This design was run with modified .lib files in place of the original ASAP7 PDK's. Gate delays, capacitances and power were changed (see the excerpt below), so these are not the results of the original ASAP7. The PDK's .lef, .gds and wire RC files are unchanged.

## src/rtl/pc_pkg.sv

```systemverilog
// Shared types and helpers for the program-counter unit.
package pc_pkg;

    typedef enum logic [1:0] {
        BOOT = 2'd0,
        RUN  = 2'd1,
        HALT = 2'd2
    } pc_state_t;

    // Select for the next-PC mux.
    typedef enum logic [2:0] {
        SEQ      = 3'd0,
        HOLD     = 3'd1,
        REDIR    = 3'd2,
        TRAP     = 3'd3,
        MISALIGN = 3'd4
    } pc_cause_t;

    // True when the low log2(inc) bits of target are zero (inc is a power of two).
    function automatic logic is_aligned(input logic [63:0] target, input int unsigned inc);
        logic [63:0] mask;
        mask = 64'(inc) - 64'd1;
        return (target & mask) == 64'd0;
    endfunction

endpackage

```

## src/rtl/pc_hist_buf.sv

```systemverilog
// Ring buffer of redirect source PCs; entry 0 is the newest.
module pc_hist_buf #(
    parameter int unsigned N     = 32,
    parameter int unsigned DEPTH = 8,
    localparam int unsigned AW   = $clog2(DEPTH)
) (
    input  logic          clk,
    input  logic          reset,
    input  logic          push,
    input  logic [N-1:0]  push_data,
    input  logic [AW-1:0] rd_idx,
    output logic [N-1:0]  rd_data,
    output logic [AW:0]   count
);

    logic [N-1:0]  mem [DEPTH];
    logic [AW-1:0] wr_ptr;
    logic [AW-1:0] rd_ptr;

    // Write pointer and saturating occupancy count.
    always_ff @(posedge clk) begin
        if (reset) begin
            wr_ptr <= '0;
            count  <= '0;
        end else if (push) begin
            wr_ptr <= wr_ptr + AW'(1);
            if (count != (AW+1)'(DEPTH))
                count <= count + (AW+1)'(1);
        end
    end

    // Storage; the oldest slot is overwritten naturally once the pointer wraps.
    always_ff @(posedge clk) begin
        if (push)
            mem[wr_ptr] <= push_data;
    end

    // Newest entry sits just behind the write pointer; empty slots read as zero.
    always_comb begin
        rd_ptr  = wr_ptr - AW'(1) - rd_idx;
        rd_data = '0;
        if ({1'b0, rd_idx} < count)
            rd_data = mem[rd_ptr];
    end

endmodule

```

## src/rtl/pc_unit.sv

```systemverilog
// Program-counter unit: sequential fetch, stall, redirect, trap vectoring,
// misaligned-redirect trapping and debug halt/resume.
// Optional redirect history buffer enabled by defining PC_HIST_EN.
//
//   state | meaning
//   BOOT  | out of reset; next edge loads RESET_VECTOR and enters RUN
//   RUN   | fetching; trap > redirect > stall > sequential
//   HALT  | debug halt; pc holds except for debugger set-PC via redirect
module pc_unit import pc_pkg::*; #(
    parameter int unsigned N            = 32,
    parameter int unsigned INC          = 4,
    parameter logic [N-1:0] RESET_VECTOR = '0,
    parameter logic [N-1:0] TRAP_VECTOR  = N'(32'h0000_0100)
`ifdef PC_HIST_EN
    ,
    parameter int unsigned HIST_DEPTH   = 8
`endif
) (
    input  logic         clk,
    input  logic         reset,
    input  logic         stall,
    input  logic         redirect_valid,
    input  logic [N-1:0] redirect_target,
    input  logic         trap_valid,
    input  logic         halt_req,
    input  logic         resume_req,
`ifdef PC_HIST_EN
    input  logic [$clog2(HIST_DEPTH)-1:0] hist_idx,
    output logic [N-1:0]                  hist_data,
    output logic [$clog2(HIST_DEPTH):0]   hist_count,
`endif
    output logic [N-1:0] pc,
    output logic [N-1:0] pc_plus_inc,
    output logic         fetch_valid,
    output logic         misalign_err,
    output logic         halted
);

    // Reset value sits one increment below the vector so BOOT can reuse the
    // sequential path to land exactly on RESET_VECTOR.
    localparam logic [N-1:0] PC_RESET = RESET_VECTOR - N'(INC);

    pc_state_t state, state_d;
    pc_cause_t cause;
    logic [N-1:0] pc_d;

    assign pc_plus_inc = pc + N'(INC);

    // State register.
    always_ff @(posedge clk) begin
        if (reset)
            state <= BOOT;
        else
            state <= state_d;
    end

    // Next-state logic; in HALT a simultaneous halt_req loses to resume_req.
    always_comb begin
        state_d = state;
        case (state)
            BOOT:    state_d = RUN;
            RUN:     if (halt_req) state_d = HALT;
            HALT:    if (resume_req) state_d = RUN;
            default: state_d = BOOT;
        endcase
    end

    // Output decode from state.
    always_comb begin
        fetch_valid = (state == RUN);
        halted      = (state == HALT);
    end

    // Next-PC cause selection; redirect and trap override stall.
    always_comb begin
        cause = SEQ;
        case (state)
            RUN: begin
                if (trap_valid)
                    cause = TRAP;
                else if (redirect_valid)
                    cause = is_aligned(64'(redirect_target), INC) ? REDIR : MISALIGN;
                else if (stall)
                    cause = HOLD;
                else
                    cause = SEQ;
            end
            HALT:    cause = redirect_valid ? REDIR : HOLD;
            default: cause = SEQ;
        endcase
    end

    // Next-PC mux.
    always_comb begin
        pc_d = pc_plus_inc;
        case (cause)
            HOLD:           pc_d = pc;
            REDIR:          pc_d = redirect_target;
            TRAP, MISALIGN: pc_d = TRAP_VECTOR;
            default:        pc_d = pc_plus_inc;
        endcase
    end

    // PC register and the one-cycle misalign pulse, aligned with the trap landing.
    always_ff @(posedge clk) begin
        if (reset) begin
            pc           <= PC_RESET;
            misalign_err <= 1'b0;
        end else begin
            pc           <= pc_d;
            misalign_err <= (cause == MISALIGN);
        end
    end

`ifdef PC_HIST_EN
    logic hist_push;

    // Record the source pc of every taken control transfer while running.
    always_comb begin
        hist_push = (state == RUN) &&
                    ((cause == TRAP) || (cause == REDIR) || (cause == MISALIGN));
    end

    pc_hist_buf #(
        .N     (N),
        .DEPTH (HIST_DEPTH)
    ) u_hist (
        .clk       (clk),
        .reset     (reset),
        .push      (hist_push),
        .push_data (pc),
        .rd_idx    (hist_idx),
        .rd_data   (hist_data),
        .count     (hist_count)
    );
`endif

endmodule

```

## config.mk

```make
export PLATFORM = asap7
export DESIGN_NAME = pc_unit
export DESIGN_NICKNAME = d
export VERILOG_FILES = /design/src/rtl/pc_pkg.sv /design/src/rtl/pc_hist_buf.sv /design/src/rtl/pc_unit.sv
export SDC_FILE = /design/constraint.sdc
export NUM_CORES = 1
export LEC_CHECK = 0
export ABC_CLOCK_PERIOD_IN_PS = 340
export BC_NLDM_LIB_FILES = /design/modified/asap7sc7p5t_AO_RVT_FF_nldm_211120.lib /design/modified/asap7sc7p5t_INVBUF_RVT_FF_nldm_220122.lib /design/modified/asap7sc7p5t_OA_RVT_FF_nldm_211120.lib /design/modified/asap7sc7p5t_SIMPLE_RVT_FF_nldm_211120.lib /design/modified/asap7sc7p5t_SEQ_RVT_FF_nldm_220123.lib
export BUFFER_PORTS_ARGS = -buffer_cell BUFx2_ASAP7_75t_R
export CAP_MARGIN = 20
export CORE_ASPECT_RATIO = 0.9
export CORE_MARGIN = 0.75
export CORE_UTILIZATION = 47
export CORNER = BC
export CTS_BUF_LIST = BUFx8_ASAP7_75t_R
export DETAILED_ROUTE_END_ITERATION = 12
export MAX_ROUTING_LAYER = M5
export PLACE_DENSITY = 0.87
export RECOVER_POWER = 50
export SLEW_MARGIN = 20
export SYNTH_ARGS = -nofsm -noshare
export SYNTH_HDL_FRONTEND = slang
export SYNTH_SLANG_ARGS = --single-unit
```

## constraint.sdc

```tcl
# times in ps, capacitances in fF
create_clock -name clk -period 340 [get_ports clk]
set_clock_uncertainty 15 [all_clocks]
set_input_delay 17 -clock clk [delete_from_list [all_inputs] [get_ports clk]]
set_output_delay 17 -clock clk [all_outputs]
set_load 2 [all_outputs]
```

## asap7_excerpts/config.mk

```make
# Excerpt of asap7/config.mk
# A value set with ?= is a default, which the design's own settings replace.
export DONT_USE_CELLS          = *x1p*_ASAP7* *xp*_ASAP7*
export DONT_USE_CELLS          += SDF* ICG*
export IO_PLACER_H             ?= M4
export IO_PLACER_V             ?= M5
export PLACE_DENSITY ?= 0.60
export MIN_ROUTING_LAYER       ?= M2
export MIN_CLK_ROUTING_LAYER   ?= M4
export MAX_ROUTING_LAYER       ?= M7
```

## asap7_excerpts/tech.lef

```lef
# Excerpt of asap7/lef/asap7_tech_1x_201209.lef
LAYER M2
  TYPE ROUTING ;
  DIRECTION HORIZONTAL ;
  WIDTH 0.018 ;
  PITCH 0.045 0.036 ;
END M2
LAYER M3
  TYPE ROUTING ;
  DIRECTION VERTICAL ;
  PITCH 0.036 ;
  WIDTH 0.018 ;
END M3
LAYER M4
  TYPE ROUTING ;
  DIRECTION HORIZONTAL ;
  PITCH 0.048 ;
  WIDTH 0.024 ;
END M4
LAYER M5
  TYPE ROUTING ;
  DIRECTION VERTICAL ;
  PITCH 0.048 ;
  WIDTH 0.024 ;
END M5
LAYER M6
  TYPE ROUTING ;
  DIRECTION HORIZONTAL ;
  PITCH 0.064 ;
  WIDTH 0.032 ;
END M6
LAYER M7
  TYPE ROUTING ;
  DIRECTION VERTICAL ;
  PITCH 0.064 ;
  WIDTH 0.032 ;
  TYPE ROUTING ;
  DIRECTION VERTICAL ;
END M7
# Excerpt of asap7/lef/asap7sc7p5t_28_R_1x_220121a.lef
SITE asap7sc7p5t
  CLASS CORE ;
  SIZE 0.054 BY 0.270 ;
END asap7sc7p5t
```

## asap7_excerpts/setRC.tcl

```tcl
# Excerpt of asap7/setRC.tcl
# kohm/um and fF/um, for estimates until the routed wires are extracted.
set_layer_rc -layer M2 -resistance 4.62311E-02 -capacitance 1.84542E-01
set_layer_rc -layer M3 -resistance 3.63251E-02 -capacitance 1.53955E-01
set_layer_rc -layer M4 -resistance 2.03083E-02 -capacitance 1.89434E-01
set_layer_rc -layer M5 -resistance 1.93005E-02 -capacitance 1.71593E-01
set_layer_rc -layer M6 -resistance 1.18619E-02 -capacitance 1.76146E-01
set_layer_rc -layer M7 -resistance 1.25311E-02 -capacitance 1.47030E-01
set_wire_rc -signal -resistance 3.23151E-02 -capacitance 1.73323E-01
set_wire_rc -clock -resistance 5.13971E-02 -capacitance 1.44549E-01
```

## asap7_excerpts/modified/cells.lib

```liberty
/* Modified .lib (not the original ASAP7 values) */
/* Excerpt of the modified library that the flow read. It holds, for a selection of cell families,
   the type with the most instances after synthesis (run 1). It also covers part of the worst setup
   path after layout (run 1). Delay tables are given for some arcs of that path, cut to the rows and
   columns near its slews and loads. Where several tables fit an arc's edges, the slowest sets its
   delay; tables that set no delay on this path are left out. Further tables are examples, with
   their first few index points only. All files have the units and conditions of the first. Other
   cells, attributes and tables are omitted. */
/* /design/modified/asap7sc7p5t_AO_RVT_FF_nldm_211120.lib (modified) */
library (asap7sc7p5t_AO_RVT_FF_nldm_211120) {
  delay_model : table_lookup;
  capacitive_load_unit (1,ff);
  leakage_power_unit : "1pW";
  time_unit : "1ps";
  voltage_unit : "1V";
  nom_voltage : 0.77;
  lu_table_template (delay_template_7x7_x1) {
    variable_1 : input_net_transition;
    variable_2 : total_output_net_capacitance;
  }
  power_lut_template (power_template_7x7_x1) {
    variable_1 : input_transition_time;
    variable_2 : total_output_net_capacitance;
  }
  cell (AO21x1_ASAP7_75t_R) {
    area : 0.08748;
    leakage_power () {
      value : 54.9501;
    }
    pin (Y) {
      direction : output;
      function : "(A1 * A2) + (B)";
      max_capacitance : 46.08;
      timing () {
        related_pin : "A1";
        timing_sense : positive_unate;
        timing_type : combinational;
        cell_rise (delay_template_7x7_x1) {
          index_1 ("5, 10");
          index_2 ("0.72, 1.44, 2.88");
          values ( \
            "19.4427, 23.0294, 29.4539", \
            "20.8271, 24.4197, 30.8356" \
          );
        }
      }
      internal_power () {
        related_pin : "B";
        when : "(!A1 * !A2)";
        rise_power (power_template_7x7_x1) {
          index_1 ("5, 10, 20");
          index_2 ("0.72, 1.44, 2.88");
          values ( \
            "0.161932, 0.16955, 0.176156", \
            "0.154157, 0.160425, 0.167263", \
            "0.149604, 0.155286, 0.162508" \
          );
        }
      }
    }
    pin (A1) {
      direction : input;
      capacitance : 0.601408;
      rise_capacitance : 0.601408;
      fall_capacitance : 0.593249;
    }
    pin (A2) {
      direction : input;
      capacitance : 0.615148;
      rise_capacitance : 0.615148;
      fall_capacitance : 0.614981;
    }
    pin (B) {
      direction : input;
      capacitance : 0.615429;
      rise_capacitance : 0.608013;
      fall_capacitance : 0.615429;
    }
  }
}
/* /design/modified/asap7sc7p5t_INVBUF_RVT_FF_nldm_220122.lib (modified) */
library (asap7sc7p5t_INVBUF_RVT_FF_nldm_211120) {
  lu_table_template (delay_template_7x7_x1) {
    variable_1 : input_net_transition;
    variable_2 : total_output_net_capacitance;
  }
  cell (BUFx2_ASAP7_75t_R) {
    area : 0.0729;
    leakage_power () {
      value : 58.2757;
    }
    pin (Y) {
      direction : output;
      function : "A";
      max_capacitance : 92.16;
    }
    pin (A) {
      direction : input;
      capacitance : 0.55396;
      rise_capacitance : 0.55396;
      fall_capacitance : 0.553638;
    }
  }
  cell (BUFx3_ASAP7_75t_R) {
    area : 0.08748;
    pin (Y) {
      direction : output;
      function : "A";
      max_capacitance : 92.16;
      timing () {
        related_pin : "A";
        timing_sense : positive_unate;
        timing_type : combinational;
        cell_fall (delay_template_7x7_x1) {
          index_1 ("20, 40");
          index_2 ("1.44, 2.88");
          values ( \
            "23.7916, 26.0586", \
            "30.2542, 32.7028" \
          );
        }
      }
    }
    pin (A) {
      direction : input;
      capacitance : 0.665772;
      rise_capacitance : 0.665631;
      fall_capacitance : 0.665772;
    }
  }
  cell (INVx1_ASAP7_75t_R) {
    area : 0.04374;
    leakage_power () {
      value : 27.0714;
    }
    pin (Y) {
      direction : output;
      function : "!A";
      max_capacitance : 46.08;
      timing () {
        related_pin : "A";
        timing_sense : negative_unate;
        timing_type : combinational;
        cell_rise (delay_template_7x7_x1) {
          index_1 ("5, 10, 20");
          index_2 ("0.72, 1.44");
          values ( \
            "6.43508, 8.88193", \
            "8.26634, 10.9655", \
            "10.8579, 14.4433" \
          );
        }
      }
    }
    pin (A) {
      direction : input;
      capacitance : 0.50595;
      rise_capacitance : 0.505922;
      fall_capacitance : 0.50595;
    }
  }
}
/* /design/modified/asap7sc7p5t_OA_RVT_FF_nldm_211120.lib (modified) */
library (asap7sc7p5t_OA_RVT_FF_nldm_211120) {
  lu_table_template (delay_template_7x7_x1) {
    variable_1 : input_net_transition;
    variable_2 : total_output_net_capacitance;
  }
  cell (OA21x2_ASAP7_75t_R) {
    area : 0.10206;
    leakage_power () {
      value : 107.738;
    }
    pin (Y) {
      direction : output;
      function : "(A1 * B) + (A2 * B)";
      max_capacitance : 92.16;
      timing () {
        related_pin : "A1";
        timing_sense : positive_unate;
        timing_type : combinational;
        cell_rise (delay_template_7x7_x1) {
          index_1 ("5, 10");
          index_2 ("1.44, 2.88, 5.76");
          values ( \
            "15.3067, 17.7833, 22.0255", \
            "16.737, 19.2141, 23.453" \
          );
        }
      }
    }
    pin (A1) {
      direction : input;
      capacitance : 0.457584;
      rise_capacitance : 0.451489;
      fall_capacitance : 0.457584;
    }
    pin (A2) {
      direction : input;
      capacitance : 0.479883;
      rise_capacitance : 0.479883;
      fall_capacitance : 0.479832;
    }
    pin (B) {
      direction : input;
      capacitance : 0.470878;
      rise_capacitance : 0.470878;
      fall_capacitance : 0.465646;
    }
  }
}
/* /design/modified/asap7sc7p5t_SIMPLE_RVT_FF_nldm_211120.lib (modified) */
library (asap7sc7p5t_SIMPLE_RVT_FF_nldm_250407) {
  lu_table_template (delay_template_7x7) {
    variable_1 : input_net_transition;
    variable_2 : total_output_net_capacitance;
  }
  power_lut_template (power_template_7x7) {
    variable_1 : input_transition_time;
    variable_2 : total_output_net_capacitance;
  }
  cell (AND2x2_ASAP7_75t_R) {
    area : 0.08748;
    cell_leakage_power : 88.6478;
    leakage_power () {
      value : 88.6478;
    }
    pin (Y) {
      direction : output;
      function : "(A * B)";
      max_capacitance : 92.16;
      timing () {
        related_pin : "A";
        timing_sense : positive_unate;
        timing_type : combinational;
        cell_rise (delay_template_7x7) {
          index_1 ("5, 10");
          index_2 ("1.44, 2.88, 5.76");
          values ( \
            "15.9792, 18.7153, 23.4351", \
            "17.0457, 19.7792, 24.4928" \
          );
        }
      }
    }
    pin (A) {
      direction : input;
      capacitance : 0.412835;
      rise_capacitance : 0.412835;
      fall_capacitance : 0.404592;
    }
    pin (B) {
      direction : input;
      capacitance : 0.421218;
      rise_capacitance : 0.420581;
      fall_capacitance : 0.421218;
    }
  }
  cell (NAND2x1_ASAP7_75t_R) {
    area : 0.08748;
    cell_leakage_power : 33.5905;
    leakage_power () {
      value : 33.5905;
    }
    pin (Y) {
      direction : output;
      function : "(!A) + (!B)";
      max_capacitance : 46.08;
      timing () {
        related_pin : "A";
        timing_sense : negative_unate;
        timing_type : combinational;
        cell_rise (delay_template_7x7) {
          index_1 ("5, 10");
          index_2 ("0.72, 1.44, 2.88");
          values ( \
            "11.3222, 14.2455, 19.928", \
            "13.7152, 16.656, 22.3771" \
          );
        }
      }
    }
    pin (A) {
      direction : input;
      capacitance : 0.787655;
      rise_capacitance : 0.787655;
      fall_capacitance : 0.763076;
    }
    pin (B) {
      direction : input;
      capacitance : 0.788801;
      rise_capacitance : 0.787626;
      fall_capacitance : 0.788801;
    }
  }
  cell (NOR3x1_ASAP7_75t_R) {
    area : 0.16038;
    cell_leakage_power : 27.1526;
    leakage_power () {
      value : 27.1526;
    }
    pin (Y) {
      direction : output;
      function : "(!A * !B * !C)";
      max_capacitance : 46.08;
      timing () {
        related_pin : "A";
        timing_sense : negative_unate;
        timing_type : combinational;
        cell_rise (delay_template_7x7) {
          index_1 ("5, 10");
          index_2 ("0.72, 1.44, 2.88");
          values ( \
            "8.77579, 11.4759, 16.6667", \
            "10.5581, 13.2944, 18.4998" \
          );
        }
      }
    }
    pin (A) {
      direction : input;
      capacitance : 1.42088;
      rise_capacitance : 1.42088;
      fall_capacitance : 1.41621;
    }
    pin (B) {
      direction : input;
      capacitance : 1.38253;
      rise_capacitance : 1.33375;
      fall_capacitance : 1.38253;
    }
    pin (C) {
      direction : input;
      capacitance : 1.34363;
      rise_capacitance : 1.28954;
      fall_capacitance : 1.34363;
    }
  }
  cell (OR3x1_ASAP7_75t_R) {
    area : 0.08748;
    cell_leakage_power : 37.1314;
    leakage_power () {
      value : 37.1314;
    }
    pin (Y) {
      direction : output;
      function : "(A) + (B) + (C)";
      max_capacitance : 46.08;
      internal_power () {
        related_pin : "C";
        rise_power (power_template_7x7) {
          index_1 ("5, 10, 20");
          index_2 ("0.72, 1.44, 2.88");
          values ( \
            "0.317517, 0.327908, 0.336436", \
            "0.309612, 0.317875, 0.327661", \
            "0.302198, 0.309586, 0.318693" \
          );
        }
      }
    }
    pin (A) {
      direction : input;
      capacitance : 0.503345;
      rise_capacitance : 0.503345;
      fall_capacitance : 0.5024;
    }
    pin (B) {
      direction : input;
      capacitance : 0.472154;
      rise_capacitance : 0.463124;
      fall_capacitance : 0.472154;
    }
    pin (C) {
      direction : input;
      capacitance : 0.497626;
      rise_capacitance : 0.487536;
      fall_capacitance : 0.497626;
    }
  }
  cell (OR4x1_ASAP7_75t_R) {
    area : 0.10206;
    pin (Y) {
      direction : output;
      function : "(A) + (B) + (C) + (D)";
      max_capacitance : 46.08;
      timing () {
        related_pin : "A";
        timing_sense : positive_unate;
        timing_type : combinational;
        cell_fall (delay_template_7x7) {
          index_1 ("5, 10");
          index_2 ("1.44, 2.88");
          values ( \
            "35.6333, 42.4618", \
            "37.1605, 43.9736" \
          );
        }
      }
      timing () {
        related_pin : "B";
        timing_sense : positive_unate;
        timing_type : combinational;
        cell_fall (delay_template_7x7) {
          index_1 ("20, 40");
          index_2 ("1.44, 2.88, 5.76");
          values ( \
            "43.057, 49.8767, 61.3723", \
            "48.8012, 55.7241, 67.3753" \
          );
        }
      }
      timing () {
        related_pin : "C";
        timing_sense : positive_unate;
        timing_type : combinational;
        cell_fall (delay_template_7x7) {
          index_1 ("20, 40, 80");
          index_2 ("1.44, 2.88");
          values ( \
            "44.2785, 51.108", \
            "48.7496, 55.6646", \
            "55.5975, 62.7366" \
          );
        }
      }
    }
    pin (A) {
      direction : input;
      capacitance : 0.505836;
      rise_capacitance : 0.505836;
      fall_capacitance : 0.504643;
    }
    pin (B) {
      direction : input;
      capacitance : 0.472507;
      rise_capacitance : 0.463651;
      fall_capacitance : 0.472507;
    }
    pin (C) {
      direction : input;
      capacitance : 0.471497;
      rise_capacitance : 0.461743;
      fall_capacitance : 0.471497;
    }
    pin (D) {
      direction : input;
      capacitance : 0.485441;
      rise_capacitance : 0.474836;
      fall_capacitance : 0.485441;
    }
  }
  cell (XNOR2x1_ASAP7_75t_R) {
    area : 0.17496;
    pin (Y) {
      direction : output;
      function : "(A * B) + (!A * !B)";
      max_capacitance : 46.08;
      timing () {
        related_pin : "B";
        timing_sense : positive_unate;
        timing_type : combinational;
        when : "A";
        cell_fall (delay_template_7x7) {
          index_1 ("20, 40, 80");
          index_2 ("0.72, 1.44, 2.88");
          values ( \
            "26.5147, 29.1493, 33.96", \
            "32.9816, 35.6977, 40.5601", \
            "41.973, 44.8099, 49.7841" \
          );
        }
      }
    }
    pin (A) {
      direction : input;
      capacitance : 1.21048;
      rise_capacitance : 1.17834;
      fall_capacitance : 1.21048;
    }
    pin (B) {
      direction : input;
      capacitance : 1.22345;
      rise_capacitance : 1.21316;
      fall_capacitance : 1.22345;
    }
  }
  cell (XNOR2x2_ASAP7_75t_R) {
    area : 0.16038;
    cell_leakage_power : 95.7063;
    leakage_power () {
      value : 95.7063;
    }
    pin (Y) {
      direction : output;
      function : "(A * B) + (!A * !B)";
      max_capacitance : 92.16;
    }
    pin (A) {
      direction : input;
      capacitance : 0.779213;
      rise_capacitance : 0.774598;
      fall_capacitance : 0.779213;
    }
    pin (B) {
      direction : input;
      capacitance : 0.730325;
      rise_capacitance : 0.730325;
      fall_capacitance : 0.661116;
    }
  }
}
/* /design/modified/asap7sc7p5t_SEQ_RVT_FF_nldm_220123.lib (modified) */
library (asap7sc7p5t_SEQ_RVT_FF_nldm_220123) {
  lu_table_template (delay_template_7x7) {
    variable_1 : input_net_transition;
    variable_2 : total_output_net_capacitance;
  }
  power_lut_template (passive_power_template_7x1) {
    variable_1 : input_transition_time;
  }
  cell (DFFHQNx1_ASAP7_75t_R) {
    area : 0.2916;
    leakage_power () {
      value : 147.684;
    }
    pin (QN) {
      direction : output;
      function : "IQN";
      max_capacitance : 46.08;
    }
    pin (CLK) {
      direction : input;
      capacitance : 0.428048;
      rise_capacitance : 0.424308;
      fall_capacitance : 0.428048;
      internal_power () {
        when : "(!D * !QN)";
        fall_power (passive_power_template_7x1) {
          index_1 ("5, 10");
          values ( \
            "0.598549, 0.593718" \
          );
        }
      }
    }
    pin (D) {
      direction : input;
      capacitance : 0.509507;
      rise_capacitance : 0.509507;
      fall_capacitance : 0.50779;
    }
    ff (IQN,IQNN) {
      clocked_on : "CLK";
      next_state : "!D";
    }
  }
  cell (DFFHQNx2_ASAP7_75t_R) {
    area : 0.30618;
    pin (QN) {
      direction : output;
      function : "IQN";
      max_capacitance : 92.16;
      timing () {
        related_pin : "CLK";
        timing_sense : non_unate;
        timing_type : rising_edge;
        cell_fall (delay_template_7x7) {
          index_1 ("10, 20");
          index_2 ("1.44, 2.88, 5.76");
          values ( \
            "76.6895, 84.244, 96.3132", \
            "81.7478, 89.301, 101.369" \
          );
        }
      }
    }
    pin (CLK) {
      direction : input;
      capacitance : 0.428006;
      rise_capacitance : 0.42428;
      fall_capacitance : 0.428006;
    }
    pin (D) {
      direction : input;
      capacitance : 0.509673;
      rise_capacitance : 0.509673;
      fall_capacitance : 0.507934;
    }
    ff (IQN,IQNN) {
      clocked_on : "CLK";
      next_state : "!D";
    }
  }
}
```

(results with the modified .lib)
After elaboration in Yosys (flattened, before gate mapping). Index checks and enable logic that the tools add are counted. Widths: inputs -> output; s select.

Output and inout port bits: 67. Bits of input ports: 39. Flip-flop bits (word level): 35.

Multiplexer cells: 10. Add/sub/neg operators: 1. Equality and inequality tests: 8. Reduce and logical (&&, ||, !) cells: 4.

Operators by type and width (number): $pmux 32 s3 (1); $logic_not 64->1 (1); $add 32x3->32 const B (1); $mux 3 (3); $eq 3x2->1 const B (2); $mux 2 (3); $pmux 2 s3 (1); $pmux 3 s2 (1); $ne 2x2->1 const B (2); $eq 3x1->1 const B (1); $eq 3x3->1 const B (1); $eq 2x1->1 const B (1); $eq 2x2->1 const B (1); $logic_not 2->1 (1); $reduce_and 2->1 (1); $reduce_or 2->1 (1); $mux 1 (1).

Longest topological paths before layout. Gate-level depths: netlist (run 1).

Word-level depth: 8. Depth in mapped cells: 7. Mapped depth without buffers: 5.

Worst setup path before layout (run 1). Ideal clock, no wire load.

Path type: register to register. From: register pc[2]. To: register pc[20]. Stages on the path, launching flop included: 7. Data arrival time: 345.8 ps. Path buffers: 1. Slack: -41.2 ps. Library setup time: 20.5 ps. Cells stage by stage: DFFHQNx1 > OR4x1 > BUFx3 > OR4x1 > OR4x1 > XNOR2x1 > AO21x1.

Longest elaborated chain between the ends: 2.

RTL lines: start, declared (line pc_unit.sv:32) `output logic [N-1:0] pc,`; start signal, assigned (line pc_unit.sv:110) `pc <= pc_d;`; $add 32x3->32 (line pc_unit.sv:47) `assign pc_plus_inc = pc + N'(INC);`; named net pc_plus_inc[20] (line pc_unit.sv:33) `output logic [N-1:0] pc_plus_inc,`; $pmux 32 s3 (line pc_unit.sv:96) `case (cause)`.

The timed path passes the listed nets, and every way through them passes these cells. A chain may end at the register's enable or synchronous reset.

Worst setup path in the final report (run 1).
From: register pc[2]. To: output port pc_plus_inc[20].

Longest elaborated chain between the ends: 1.

RTL lines (line): $add 32x3->32 (pc_unit.sv:47); end, declared (pc_unit.sv:33).

Every way passes these cells.

The excerpt's cells in the synthesized netlist (run 1).
Cells by type: INVx1 (number 44, total area 1.925 µm²); DFFHQNx1 (number 35, total area 10.206 µm²); OR3x1 (number 30, total area 2.624 µm²); AO21x1 (number 29, total area 2.537 µm²); BUFx2 (number 23, total area 1.677 µm²); AND2x2 (number 16, total area 1.400 µm²); OA21x2 (number 15, total area 1.531 µm²); NAND2x1 (number 14, total area 1.225 µm²); XNOR2x2 (number 12, total area 1.925 µm²); OR4x1 (number 11, total area 1.123 µm²); NOR3x1 (number 4, total area 0.642 µm²); BUFx3 (number 2, total area 0.175 µm²); XNOR2x1 (number 1, total area 0.175 µm²); other types (14) (number 77, total area 9.944 µm²); all cells (number 313, total area 37.106 µm²).

Cell delays on the worst setup path of the routed design (run 1). Extracted parasitics: loads include the wires, and delays are computed at the effective capacitance, not at the whole load.

Path type: register to output. Clock arrival at the launching flip-flop: 50.3 ps.

Arcs: DFFHQNx2 (timing arc CLK to QN, edges rise to fall, input wire delay 0.0 ps, input slew 14.6 ps, output load 1.53 fF, cell delay 79.5 ps, arrival at the output 129.8 ps); OR4x1 (timing arc B to Y, edges fall to fall, input wire delay 0.1 ps, input slew 30.1 ps, output load 1.97 fF, cell delay 48.4 ps, arrival at the output 178.3 ps); BUFx6f (timing arc A to Y, edges fall to fall, input wire delay 0.2 ps, input slew 24.8 ps, output load 2.30 fF, cell delay 24.1 ps, arrival at the output 202.7 ps); OR4x1 (timing arc A to Y, edges fall to fall, input wire delay 0.3 ps, input slew 8.4 ps, output load 1.98 fF, cell delay 39.2 ps, arrival at the output 242.1 ps); OR4x1 (timing arc C to Y, edges fall to fall, input wire delay 0.1 ps, input slew 24.5 ps, output load 2.34 fF, cell delay 49.5 ps, arrival at the output 291.7 ps); XNOR2x1 (timing arc B to Y, edges fall to fall, input wire delay 0.1 ps, input slew 27.8 ps, output load 1.60 fF, cell delay 32.2 ps, arrival at the output 324.0 ps); BUFx3 (timing arc A to Y, edges fall to fall, input wire delay 0.2 ps, input slew 22.2 ps, output load 2.31 fF, cell delay 25.8 ps, arrival at the output 350.0 ps).

Data arrival time: 350.3 ps. Required time: 308.0 ps. Slack: -42.3 ps.

(results with the modified .lib)
==> results of run 1 <==
## worst register-to-register path: stages (launching register included)
cell      delay (ps)
DFFHQNx2          79
OR4x1             49
OR3x2             52
BUFx3             30
NOR3x1            18
AO21x1            28
BUFx3             21
BUFx3             17
AO211x2           31
## registers in the layout, indices dropped and copies added, names as in the netlist
register,cells
misalign_err,1
state,2
pc,32
## stage by stage
| step | total power, mW | cells | hold slack (ps) | TNS, ps |
|---|---|---|---|---|
| finish | 0.631 | 553 | 0.698 | -584 |
| global route | 0.651 | 553 | 2.58 | -717 |
| CTS | 0.614 | 547 | 0.273 | -577 |
| detailed placement | 0.491 | 489 | 22.3 | 0 |
| global placement | 0.487 | 489 | 22.6 | 0 |
| floorplan | 0.394 | 313 | 0.122 | -219 |
## layout make-up
cell class / instances / area share (%)
multi-input cells: 209 / 43.0
repair buffers: 198 / 29.6
flip-flops and latches: 35 / 18.8
inverters: 44 / 3.54
well taps: 60 / 3.22
clock buffers: 5 / 1.61
clock inverters: 2 / 0.161
## synth_stat cells
library cell	number
XNOR2x2	12
INVx1	44
AND2x2	16
NOR2x1	4
NAND2x1	14
AO221x1	15
XOR2x2	1
NOR3x1	4
BUFx3	2
AND5x1	1
AOI21x1	2
BUFx2	23
OR5x1	4
OR4x1	11
AO32x1	6
AO21x1	29
OAI21x1	6
AND3x1	8
AO22x1	8
OA211x2	4
AND4x1	5
DFFHQNx1	35
OR2x2	5
XNOR2x1	1
AO211x2	8
OR3x1	30
OA21x2	15
## worst min-delay path by stage
stage	startpoint	slack (ps)	endpoint
4_1_cts	resume_req	0.3	state[0]$_SDFFE_PP0P_
6_report	resume_req	0.7	state[0]$_SDFFE_PP0P_
3_5_place_dp	trap_valid	22	misalign_err$_SDFF_PP0_
2_1_floorplan	trap_valid	0.1	misalign_err$_SDFF_PP0_
5_1_grt	resume_req	3	state[0]$_SDFFE_PP0P_
3_3_place_gp	trap_valid	23	misalign_err$_SDFF_PP0_
## cells by family after synthesis
| group | share of synthesized area, % |
|---|---|
| AND/OR/NAND/NOR | 25.9 |
| AO/OA/AOI/OAI | 30.4 |
| flip-flops | 27.5 |
| XOR/XNOR | 6.09 |
| buffers and inverters | 10.2 |
## power groups by stage
stage          Combinational [mW]  Sequential, mW  Clock, mW
4_1_cts                     0.346           0.165      0.103
2_1_floorplan               0.218           0.176          0
3_3_place_gp                0.318           0.169          0
5_1_grt                     0.377           0.166      0.108
6_report                    0.364           0.165      0.103
3_5_place_dp                0.322           0.170          0
## routing by layer
| metal | global-route usage, % | part of all wire [%] | up-vias |
|---|---|---|---|
| M4 | 3.45 | 12 | 71 |
| M3 | 24.8 | 50 | 348 |
| M2 | 25.6 | 34 | 1992 |
| M5 | 2.58 | 4.3 | 0 |
| M6 | - | 0 | 0 |
| M7 | - | 0 | - |
| M1 | - | - | 1470 |
## repair_timing
item,in CTS,in global routing
resized for setup,25,17
endpoints found under the setup margin,22,34
endpoints found under the hold margin,34,0
pin swaps,22,19
hold buffers,42,0
setup buffers,10,7
==> results.json, run 1 <==
{
  "switching_share_pct": 34.5,
  "die_w_um": 10.9,
  "dp_hpwl_um": 743,
  "vias": 3881,
  "cts_root_buf": "BUFx8",
  "synth_top_area_share_pct": 27.5,
  "setup_viol": 28,
  "wl_m2_um": 364,
  "yosys-top-cells-area": "DFFHQNx1 (28%), OR3x1 (7.1%), AO21x1 (6.8%)",
  "rows": 30,
  "worst_pin_slew_ps": 137,
  "fin_util_pct": 71.8,
  "track_usage_pct": 15.2,
  "power.switching_mw": 0.218,
  "wl_m4_um": 132,
  "grt_max_degree": 37,
  "ctsLongestPathBuffers": 2,
  "core_region_area_sq_um": 75.7,
  "worst-path-buf-inv": 2,
  "r2r-end": "pc[26]$_SDFFE_PP1N_",
  "start_util_pct": 49.0,
  "cts.sinks": 35,
  "ys_warn_count": 1,
  "power_frac_comb_pct": 57.6,
  "finalHoldViolCount": 0,
  "wire_per_inst_um": 1.95,
  "crit_cells": 6,
  "fmax_mhz": 2620,
  "min_period_ps": 382,
  "worst_ep_required_time_ps": 308,
  "min_path_type": "input pin to register",
  "h-tree-depth": 2,
  "mostFrequentLayoutCell": "BUFx2",
  "grt_overflow": 0,
  "hold-path-cell-count": 4,
  "cp-start-kind": "register",
  "slowest_stage": "DFFHQNx2",
  "outcome": "finished with violations",
  "wl_m3_um": 533,
  "cp_cell_sequence": "OR4x1 > BUFx6f > OR4x1 > OR4x1 > XNOR2x1 > BUFx3",
  "crit_start": "pc[2]$_SDFFE_PP1N_",
  "n_fill_cell": 393,
  "power_frac_seq_pct": 26.1,
  "p_int_mw": 0.413,
  "pwr-share-clk_pct": 16.3,
  "place_ws_ps": 2.78,
  "synth_top_area_cell": "DFFHQNx1",
  "relSlewSlack_pct": 57.3,
  "dr.pass1.iters": 4,
  "endpoint_kind": "primary output",
  "cp-endpoint": "pc_plus_inc[20]",
  "reg2regPathDepth": 8,
  "port_buffers": 105,
  "clk_pin_slew_ps": 15,
  "post_dp_cell_area_sq_um": 47.9,
  "die-height_um": 9.93,
  "register_area_sq_um": 10.2,
  "dieArea_sq_um": 108,
  "drv_slew": 0,
  "cts_tree": "done",
  "grt_pass1_vias": 3684,
  "peakVddDrop_mv": 3.56,
  "synthToLayoutAreaGrowth_pct": 46.4,
  "total_leakage_power_nw": 27.3,
  "cp.arrival_ps": 350,
  "final_cell_area_sq_um": 54.3,
  "crit_top_cell": "OR4x1",
  "drtIter0Drc": 90,
  "wl_um": 1080,
  "syn-num-nets": 352,
  "vias_per_cell": 7.02,
  "ys_seq_area_share_pct": 27.5,
  "cts_buffers": 5,
  "path_delay_family": "simple AND/OR/NAND/NOR gates",
  "grt_pass1_wl_um": 1680,
  "cp_max_fo": 3,
  "violations": "setup timing",
  "post-route-drc-count": 0,
  "fin_ws_ps": -42.3,
  "rsz0062_at_grt": "true",
  "r2r-start": "pc[2]$_SDFFE_PP1N_",
  "ant_nets": 0,
  "multi_input_area_sq_um": 23.4,
  "post-route-period-util_pct": 112,
  "layout-drive-gt1-share_pct": 54.6,
  "layout.nets": 532,
  "syn_area_sq_um": 37.1,
  "syn_avg_cell_area_sq_um": 0.119,
  "synth.distinct_cells": 27,
  "crit_type": "register to primary output",
  "antenna_cells": 0,
  "clock_latency_ps": 50,
  "final_cell_mix": "BUFx2 (144), INVx1 (46), BUFx3 (41)",
  "reg2reg_slack_ps": -16,
  "cap_violations": 0,
  "cellPowerDensity_nw_per_um2": 11600,
  "synthesis.instances": 313,
  "synth_seq_cells": 35,
  "crit_path_max_incr_delay_ps": 79,
  "gp_congestion": 0.623,
  "ios": 106
}
(Power assumes the default switching activity.)
==> run 2: changes to the inputs <==
BUFFER_PORTS_ARGS = -buffer_cell BUFx4_ASAP7_75t_R   (was -buffer_cell BUFx2_ASAP7_75t_R)
SYNTH_HIERARCHICAL = 1   (was default)
SYNTH_MINIMUM_KEEP_SIZE = 0   (was default)
(results with the modified .lib)
==> results.json, run 2 <==
{
  "outcome": "finished with violations",
  "violations": "hold timing, setup timing",
  "synth_top_area_share_pct": 27.5,
  "hp-start": "redirect_target[3]",
  "largest_reg_flops": 32,
  "grt_pass1_wl_um": 1640,
  "ios": 106,
  "finalHoldViolCount": 1,
  "grt_overflow": 0,
  "grt_pass1_vias": 3531,
  "clk_pin_slew_ps": 15,
  "layout.nets": 512,
  "syn_area_sq_um": 37.1,
  "rows": 30,
  "post-route-period-util_pct": 114,
  "cts_tree": "done",
  "yosys-top-cells-count": "INVx1 (44), DFFHQNx1 (35), OR3x1 (30), AO21x1 (29), BUFx2 (23)",
  "synth.distinct_cells": 27,
  "cellPowerDensity_nw_per_um2": 11800,
  "antenna_cells": 0,
  "path_delay_family": "simple AND/OR/NAND/NOR gates",
  "grt_max_degree": 37,
  "wl_m2_um": 375,
  "cap_violations": 0,
  "setup_viol": 26,
  "mostFrequentLayoutCell": "BUFx4",
  "clock_latency_ps": 51,
  "ys_warn_count": 32,
  "wire_per_inst_um": 1.96,
  "slowest_stage": "DFFHQNx2",
  "worst-path-buf-inv": 2,
  "fin_ws_ps": -47.6,
  "syn_avg_cell_area_sq_um": 0.119,
  "h-tree-depth": 2,
  "min_path_type": "input pin to register",
  "dr.pass1.iters": 4,
  "r2r-end": "pc[22]$_SDFFE_PP1N_",
  "synth_seq_cells": 35,
  "die_w_um": 10.9,
  "vias_per_cell": 7.08,
  "port_buffers": 105,
  "wl_m3_um": 496,
  "top_register": "pc",
  "fin_util_pct": 74.9,
  "final_cell_mix": "BUFx4 (79), INVx1 (45), BUFx3 (39)",
  "post_dp_cell_area_sq_um": 51.1,
  "peakVddDrop_mv": 3.70,
  "cp_max_fo": 3,
  "total_leakage_power_nw": 30.8,
  "wl_um": 1040,
  "cp_cell_sequence": "OR4x1 > BUFx3 > OR4x1 > OR4x1 > XNOR2x1 > BUFx4f",
  "async_flop_share_pct": 0,
  "dp_hpwl_um": 754,
  "yosysMostFrequentCell": "INVx1",
  "post-route-drc-count": 0,
  "vias": 3772,
  "crit_path_max_incr_delay_ps": 79,
  "crit_top_cell": "OR4x1",
  "ys_seq_area_share_pct": 27.5,
  "r2r-start": "pc[2]$_SDFFE_PP1N_",
  "rsz0062_at_grt": "true",
  "layout-drive-gt1-share_pct": 53.3,
  "cp.arrival_ps": 356,
  "synthToLayoutAreaGrowth_pct": 52.7,
  "yosys-top-cells-area": "DFFHQNx1 (28%), OR3x1 (7.1%), AO21x1 (6.8%)",
  "ctsLongestPathBuffers": 2,
  "wl_m4_um": 127,
  "dieArea_sq_um": 108,
  "ant_nets": 0,
  "cp-start-kind": "register",
  "holdPathEnd": "pc[3]$_SDFFE_PP1N_",
  "min_period_ps": 388,
  "final_cell_area_sq_um": 56.6,
  "hold_ws_ps": -0.234,
  "fmax_mhz": 2580,
  "reg2reg_slack_ps": -5,
  "drtIter0Drc": 128,
  "synthesis.instances": 313,
  "cts_buffers": 5,
  "cts_root_buf": "BUFx8",
  "synth_flop_cell": "DFFHQNx1",
  "drv_slew": 0,
  "track_usage_pct": 14.9,
  "syn-num-nets": 352,
  "endpoint_kind": "primary output",
  "hold-path-cell-count": 3,
  "reg2regPathDepth": 7,
  "reg_top3": "pc x32, state x2, misalign_err x1",
  "cts.sinks": 35,
  "worst_pin_slew_ps": 86.5,
  "worst_ep_required_time_ps": 308,
  "crit_type": "register to primary output",
  "start_util_pct": 49.0,
  "relSlewSlack_pct": 73.0,
  "die-height_um": 9.93,
  "gp_congestion": 0.658,
  "synth_top_area_cell": "DFFHQNx1",
  "core_region_area_sq_um": 75.7
}
## run 2: cell count changes in the layout (fill, tap and decap cells not counted), sizes merged
| cell | delta |
|---|---|
| BUF | -20 |
## run 2: layout make-up
| class | count | area, sq um |
|---|---|---|
| Fill cell | 352 | 19.0 |
| Clock inverter | 2 | 0.0875 |
| Inverter | 44 | 1.94 |
| Sequential cell | 35 | 10.2 |
| Clock buffer | 5 | 0.875 |
| Multi-Input combinational cell | 209 | 23.6 |
| Timing Repair Buffer | 178 | 18.2 |
| Tap cell | 60 | 1.75 |
## run 2: timing repair
item                                    CTS  global route
pin swaps                                34            25
gates cloned                              2             0
gates resized for setup                  50            21
hold endpoints to repair                 12             0
hold buffers                             17             0
endpoints found under the setup margin   22            33
setup buffers                            13             9
## run 2: kinds of logic (layout without fill, tap and decap cells)
kind of cell / after synthesis / count (layout) / share of synthesized area, %
AND/OR/NAND/NOR: 102 / 102 / 25.9
flip-flops: 35 / 35 / 27.5
XOR/XNOR: 14 / 14 / 6.09
buffers and inverters: 69 / 229 / 10.2
AO/OA/AOI/OAI: 93 / 93 / 30.4
## run 2: how the worst max path moves through the flow
| stage | start | end | cells after the start | slack [ps] |
|---|---|---|---|---|
| final | pc[2]$_SDFFE_PP1N_ | pc_plus_inc[20] | 6 | -48 |
| after CTS | pc[2]$_SDFFE_PP1N_ | pc_plus_inc[20] | 6 | -46 |
| after floorplan | pc[2]$_SDFFE_PP1N_ | pc[20]$_SDFFE_PP1N_ | 6 | -31 |
| after global routing | pc[2]$_SDFFE_PP1N_ | pc_plus_inc[20] | 6 | -53 |
| after detailed placement | pc[5]$_SDFFE_PP1N_ | pc_plus_inc[22] | 7 | 0.8 |
| after global placement | pc[2]$_SDFFE_PP1N_ | pc_plus_inc[22] | 7 | 6 |
## run 2: per-stage QoR
stage / cells / power, mW / hold WS, ps / setup WS [ps] / setup TNS (ps)
floorplan: 313 / 0.394 / 0.122 / -31.4 / -219
global placement: 491 / 0.519 / 27.7 / 6.19 / 0
detailed placement: 491 / 0.522 / 27.9 / 0.842 / 0
CTS: 529 / 0.655 / 0.0136 / -46.2 / -515
global route: 533 / 0.691 / 0.235 / -52.6 / -772
finish: 533 / 0.670 / -0.234 / -47.6 / -611
## run 2: where the power goes
part           internal [mW]  switching (mW)
combinational          0.238           0.164
sequential             0.153          0.0119
clock                 0.0565          0.0471
## run 2: worst register-to-register path: cells and delay by family (launching register included)
| kind | cells | stage delay (ps) |
|---|---|---|
| DFF | 1 | 79 |
| buffers and inverters | 2 | 51 |
| AOI/OAI and AO/OA | 1 | 31 |
| and+or+nand+nor | 4 | 156 |
## run 2: layer usage
metal | part of all wire, % | GRT usage (%) | vias to the layer above
M1 | - | - | 1429
M6 | 0 | - | 0
M2 | 36 | 26.2 | 1950
M3 | 48 | 22.9 | 326
M7 | 0 | - | -
M4 | 12 | 3.41 | 67
M5 | 4.2 | 2.74 | 0
==> run 3: changes to the inputs <==
PLACE_DENSITY = default   (was 0.87)
PLACE_DENSITY_LB_ADDON = 0.3   (was default)
(results with the modified .lib)
==> results.json, run 3 (synthesized netlist as in run 2, its figures left out) <==
{
  "outcome": "finished with violations",
  "h-tree-depth": 2,
  "grt_pass1_wl_um": 1570,
  "cts_root_buf": "BUFx8",
  "violations": "setup timing",
  "relSlewSlack_pct": 70.7,
  "cap_violations": 0,
  "largest_reg_flops": 32,
  "wire_per_inst_um": 1.84,
  "busiest_layer": "M2",
  "r2r-start": "pc[2]$_SDFFE_PP1N_",
  "layout-drive-gt1-share_pct": 53.6,
  "grt_max_degree": 40,
  "hold-path-cell-count": 3,
  "worst_pin_slew_ps": 93.6,
  "use_m3_pct": 23.0,
  "ios": 106,
  "track_usage_pct": 14.1,
  "final_cell_mix": "BUFx4 (81), INVx1 (45), BUFx2 (40)",
  "worst_ep_required_time_ps": 308,
  "hp-start": "redirect_target[31]",
  "cp.arrival_ps": 346,
  "min_path_type": "input pin to register",
  "cts.sinks": 35,
  "rsz0062_at_grt": "true",
  "finalHoldViolCount": 0,
  "top_register": "pc",
  "peakVddDrop_mv": 3.41,
  "post-route-period-util_pct": 111,
  "clk_pin_slew_ps": 14,
  "cp-start-kind": "register",
  "r2r-end": "pc[19]$_SDFFE_PP1N_",
  "die_w_um": 10.9,
  "endpoint_kind": "primary output",
  "power_mw": 0.683,
  "clock_latency_ps": 51,
  "cts_buffers": 5,
  "grt_use_m2_pct": 23.7,
  "ant_nets": 0,
  "mostFrequentLayoutCell": "BUFx4",
  "post-route-drc-count": 0,
  "gp_congestion": 0.593,
  "holdPathEnd": "pc[31]$_SDFFE_PP1N_",
  "dp_hpwl_um": 721,
  "total_leakage_power_nw": 30.9,
  "synthToLayoutAreaGrowth_pct": 53.5,
  "m4_usage_pct": 2.75,
  "layout.nets": 516,
  "ctsLongestPathBuffers": 2,
  "crit_type": "register to primary output",
  "cellPowerDensity_nw_per_um2": 12000,
  "grt_overflow": 0,
  "vias_per_cell": 6.84,
  "grt_pass1_vias": 3563,
  "min_period_ps": 378,
  "vias": 3678,
  "fin_ws_ps": -37.6,
  "reg_top3": "pc x32, state x2, misalign_err x1",
  "port_buffers": 105,
  "antenna_cells": 0,
  "fmax_mhz": 2650,
  "die-height_um": 9.93,
  "cp_max_fo": 6,
  "dr.pass1.iters": 4,
  "setup_viol": 24,
  "place_ws_ps": 5.11,
  "core_region_area_sq_um": 75.7,
  "cts_tree": "done",
  "reg2reg_slack_ps": -5,
  "reg2regPathDepth": 7,
  "rows": 30,
  "drv_slew": 0,
  "start_util_pct": 49.0,
  "wl_um": 991,
  "final.setup.tns_ps": -474,
  "drtIter0Drc": 123,
  "dieArea_sq_um": 108
}
## run 3: cell count changes in the layout (fill, tap and decap cells not counted), moves of 2 or more
cell and delta:
BUFx2 +13, BUFx4 +2, BUFx6f -2, BUFx8 +2, BUFx3 -8
## run 3: final cells by class
type | count | area (sq um)
multi-input cells | 209 | 23.6
fillers | 369 | 18.7
repair buffers | 182 | 18.2
flip-flops and latches | 35 | 10.2
inverters | 44 | 1.92
well taps | 60 | 1.75
clock buffers | 7 | 1.22
clock inverters | 1 | 0.0437
## run 3: repair_timing
action                                 CTS  global route
setup endpoints to repair               22            26
gates resized for setup                 36            25
hold buffers                            22             0
endpoints found under the hold margin   15             0
cloned                                   0             2
pin swaps                               24            22
setup buffers                           10            10
## run 3: worst max-delay path: stages, from the launching register on
cell and delay (ps):
DFFHQNx2 78, OR4x1 50, OR3x2 51, BUFx6f 26, OR3x1 34, NAND2x1 18
AND2x2 20, BUFx6f 17
## run 3: metal layers
layer,wire (um),up-vias
M7,0,-
M6,0,0
M5,39,0
M4,101,58
M3,492,270
M2,357,1913
M1,-,1437
## run 3: power by group
group          internal [mW]  total [mW]  switching, mW
clock                 0.0775       0.126         0.0487
combinational          0.232       0.393          0.161
sequential             0.153       0.165         0.0117
total                  0.462       0.683          0.221
## run 3: how the worst max path moves through the flow
stage	slack (ps)	to	cells past startpoint	start
final	-38	pc_plus_inc[22]	7	pc[2]$_SDFFE_PP1N_
after detailed placement	5	pc[22]$_SDFFE_PP1N_	6	pc[5]$_SDFFE_PP1N_
after floorplan	-31	pc[20]$_SDFFE_PP1N_	6	pc[2]$_SDFFE_PP1N_
after global routing	-46	pc_plus_inc[22]	7	pc[2]$_SDFFE_PP1N_
after global placement	11	pc_plus_inc[22]	7	pc[2]$_SDFFE_PP1N_
after CTS	-36	pc_plus_inc[30]	7	pc[2]$_SDFFE_PP1N_
## run 3: per-stage QoR
step                      utilization (%)  cells  instance area (sq um)  hold WS [ps]
after floorplan                         -    313                   37.2         0.122
after global placement               67.2    488                   50.9          27.4
after detailed placement             67.2    488                   50.9          27.8
after CTS                            73.4    528                   55.5        0.0679
after global routing                 75.3    538                   57.0          1.14
final                                75.3    538                   57.0          1.34
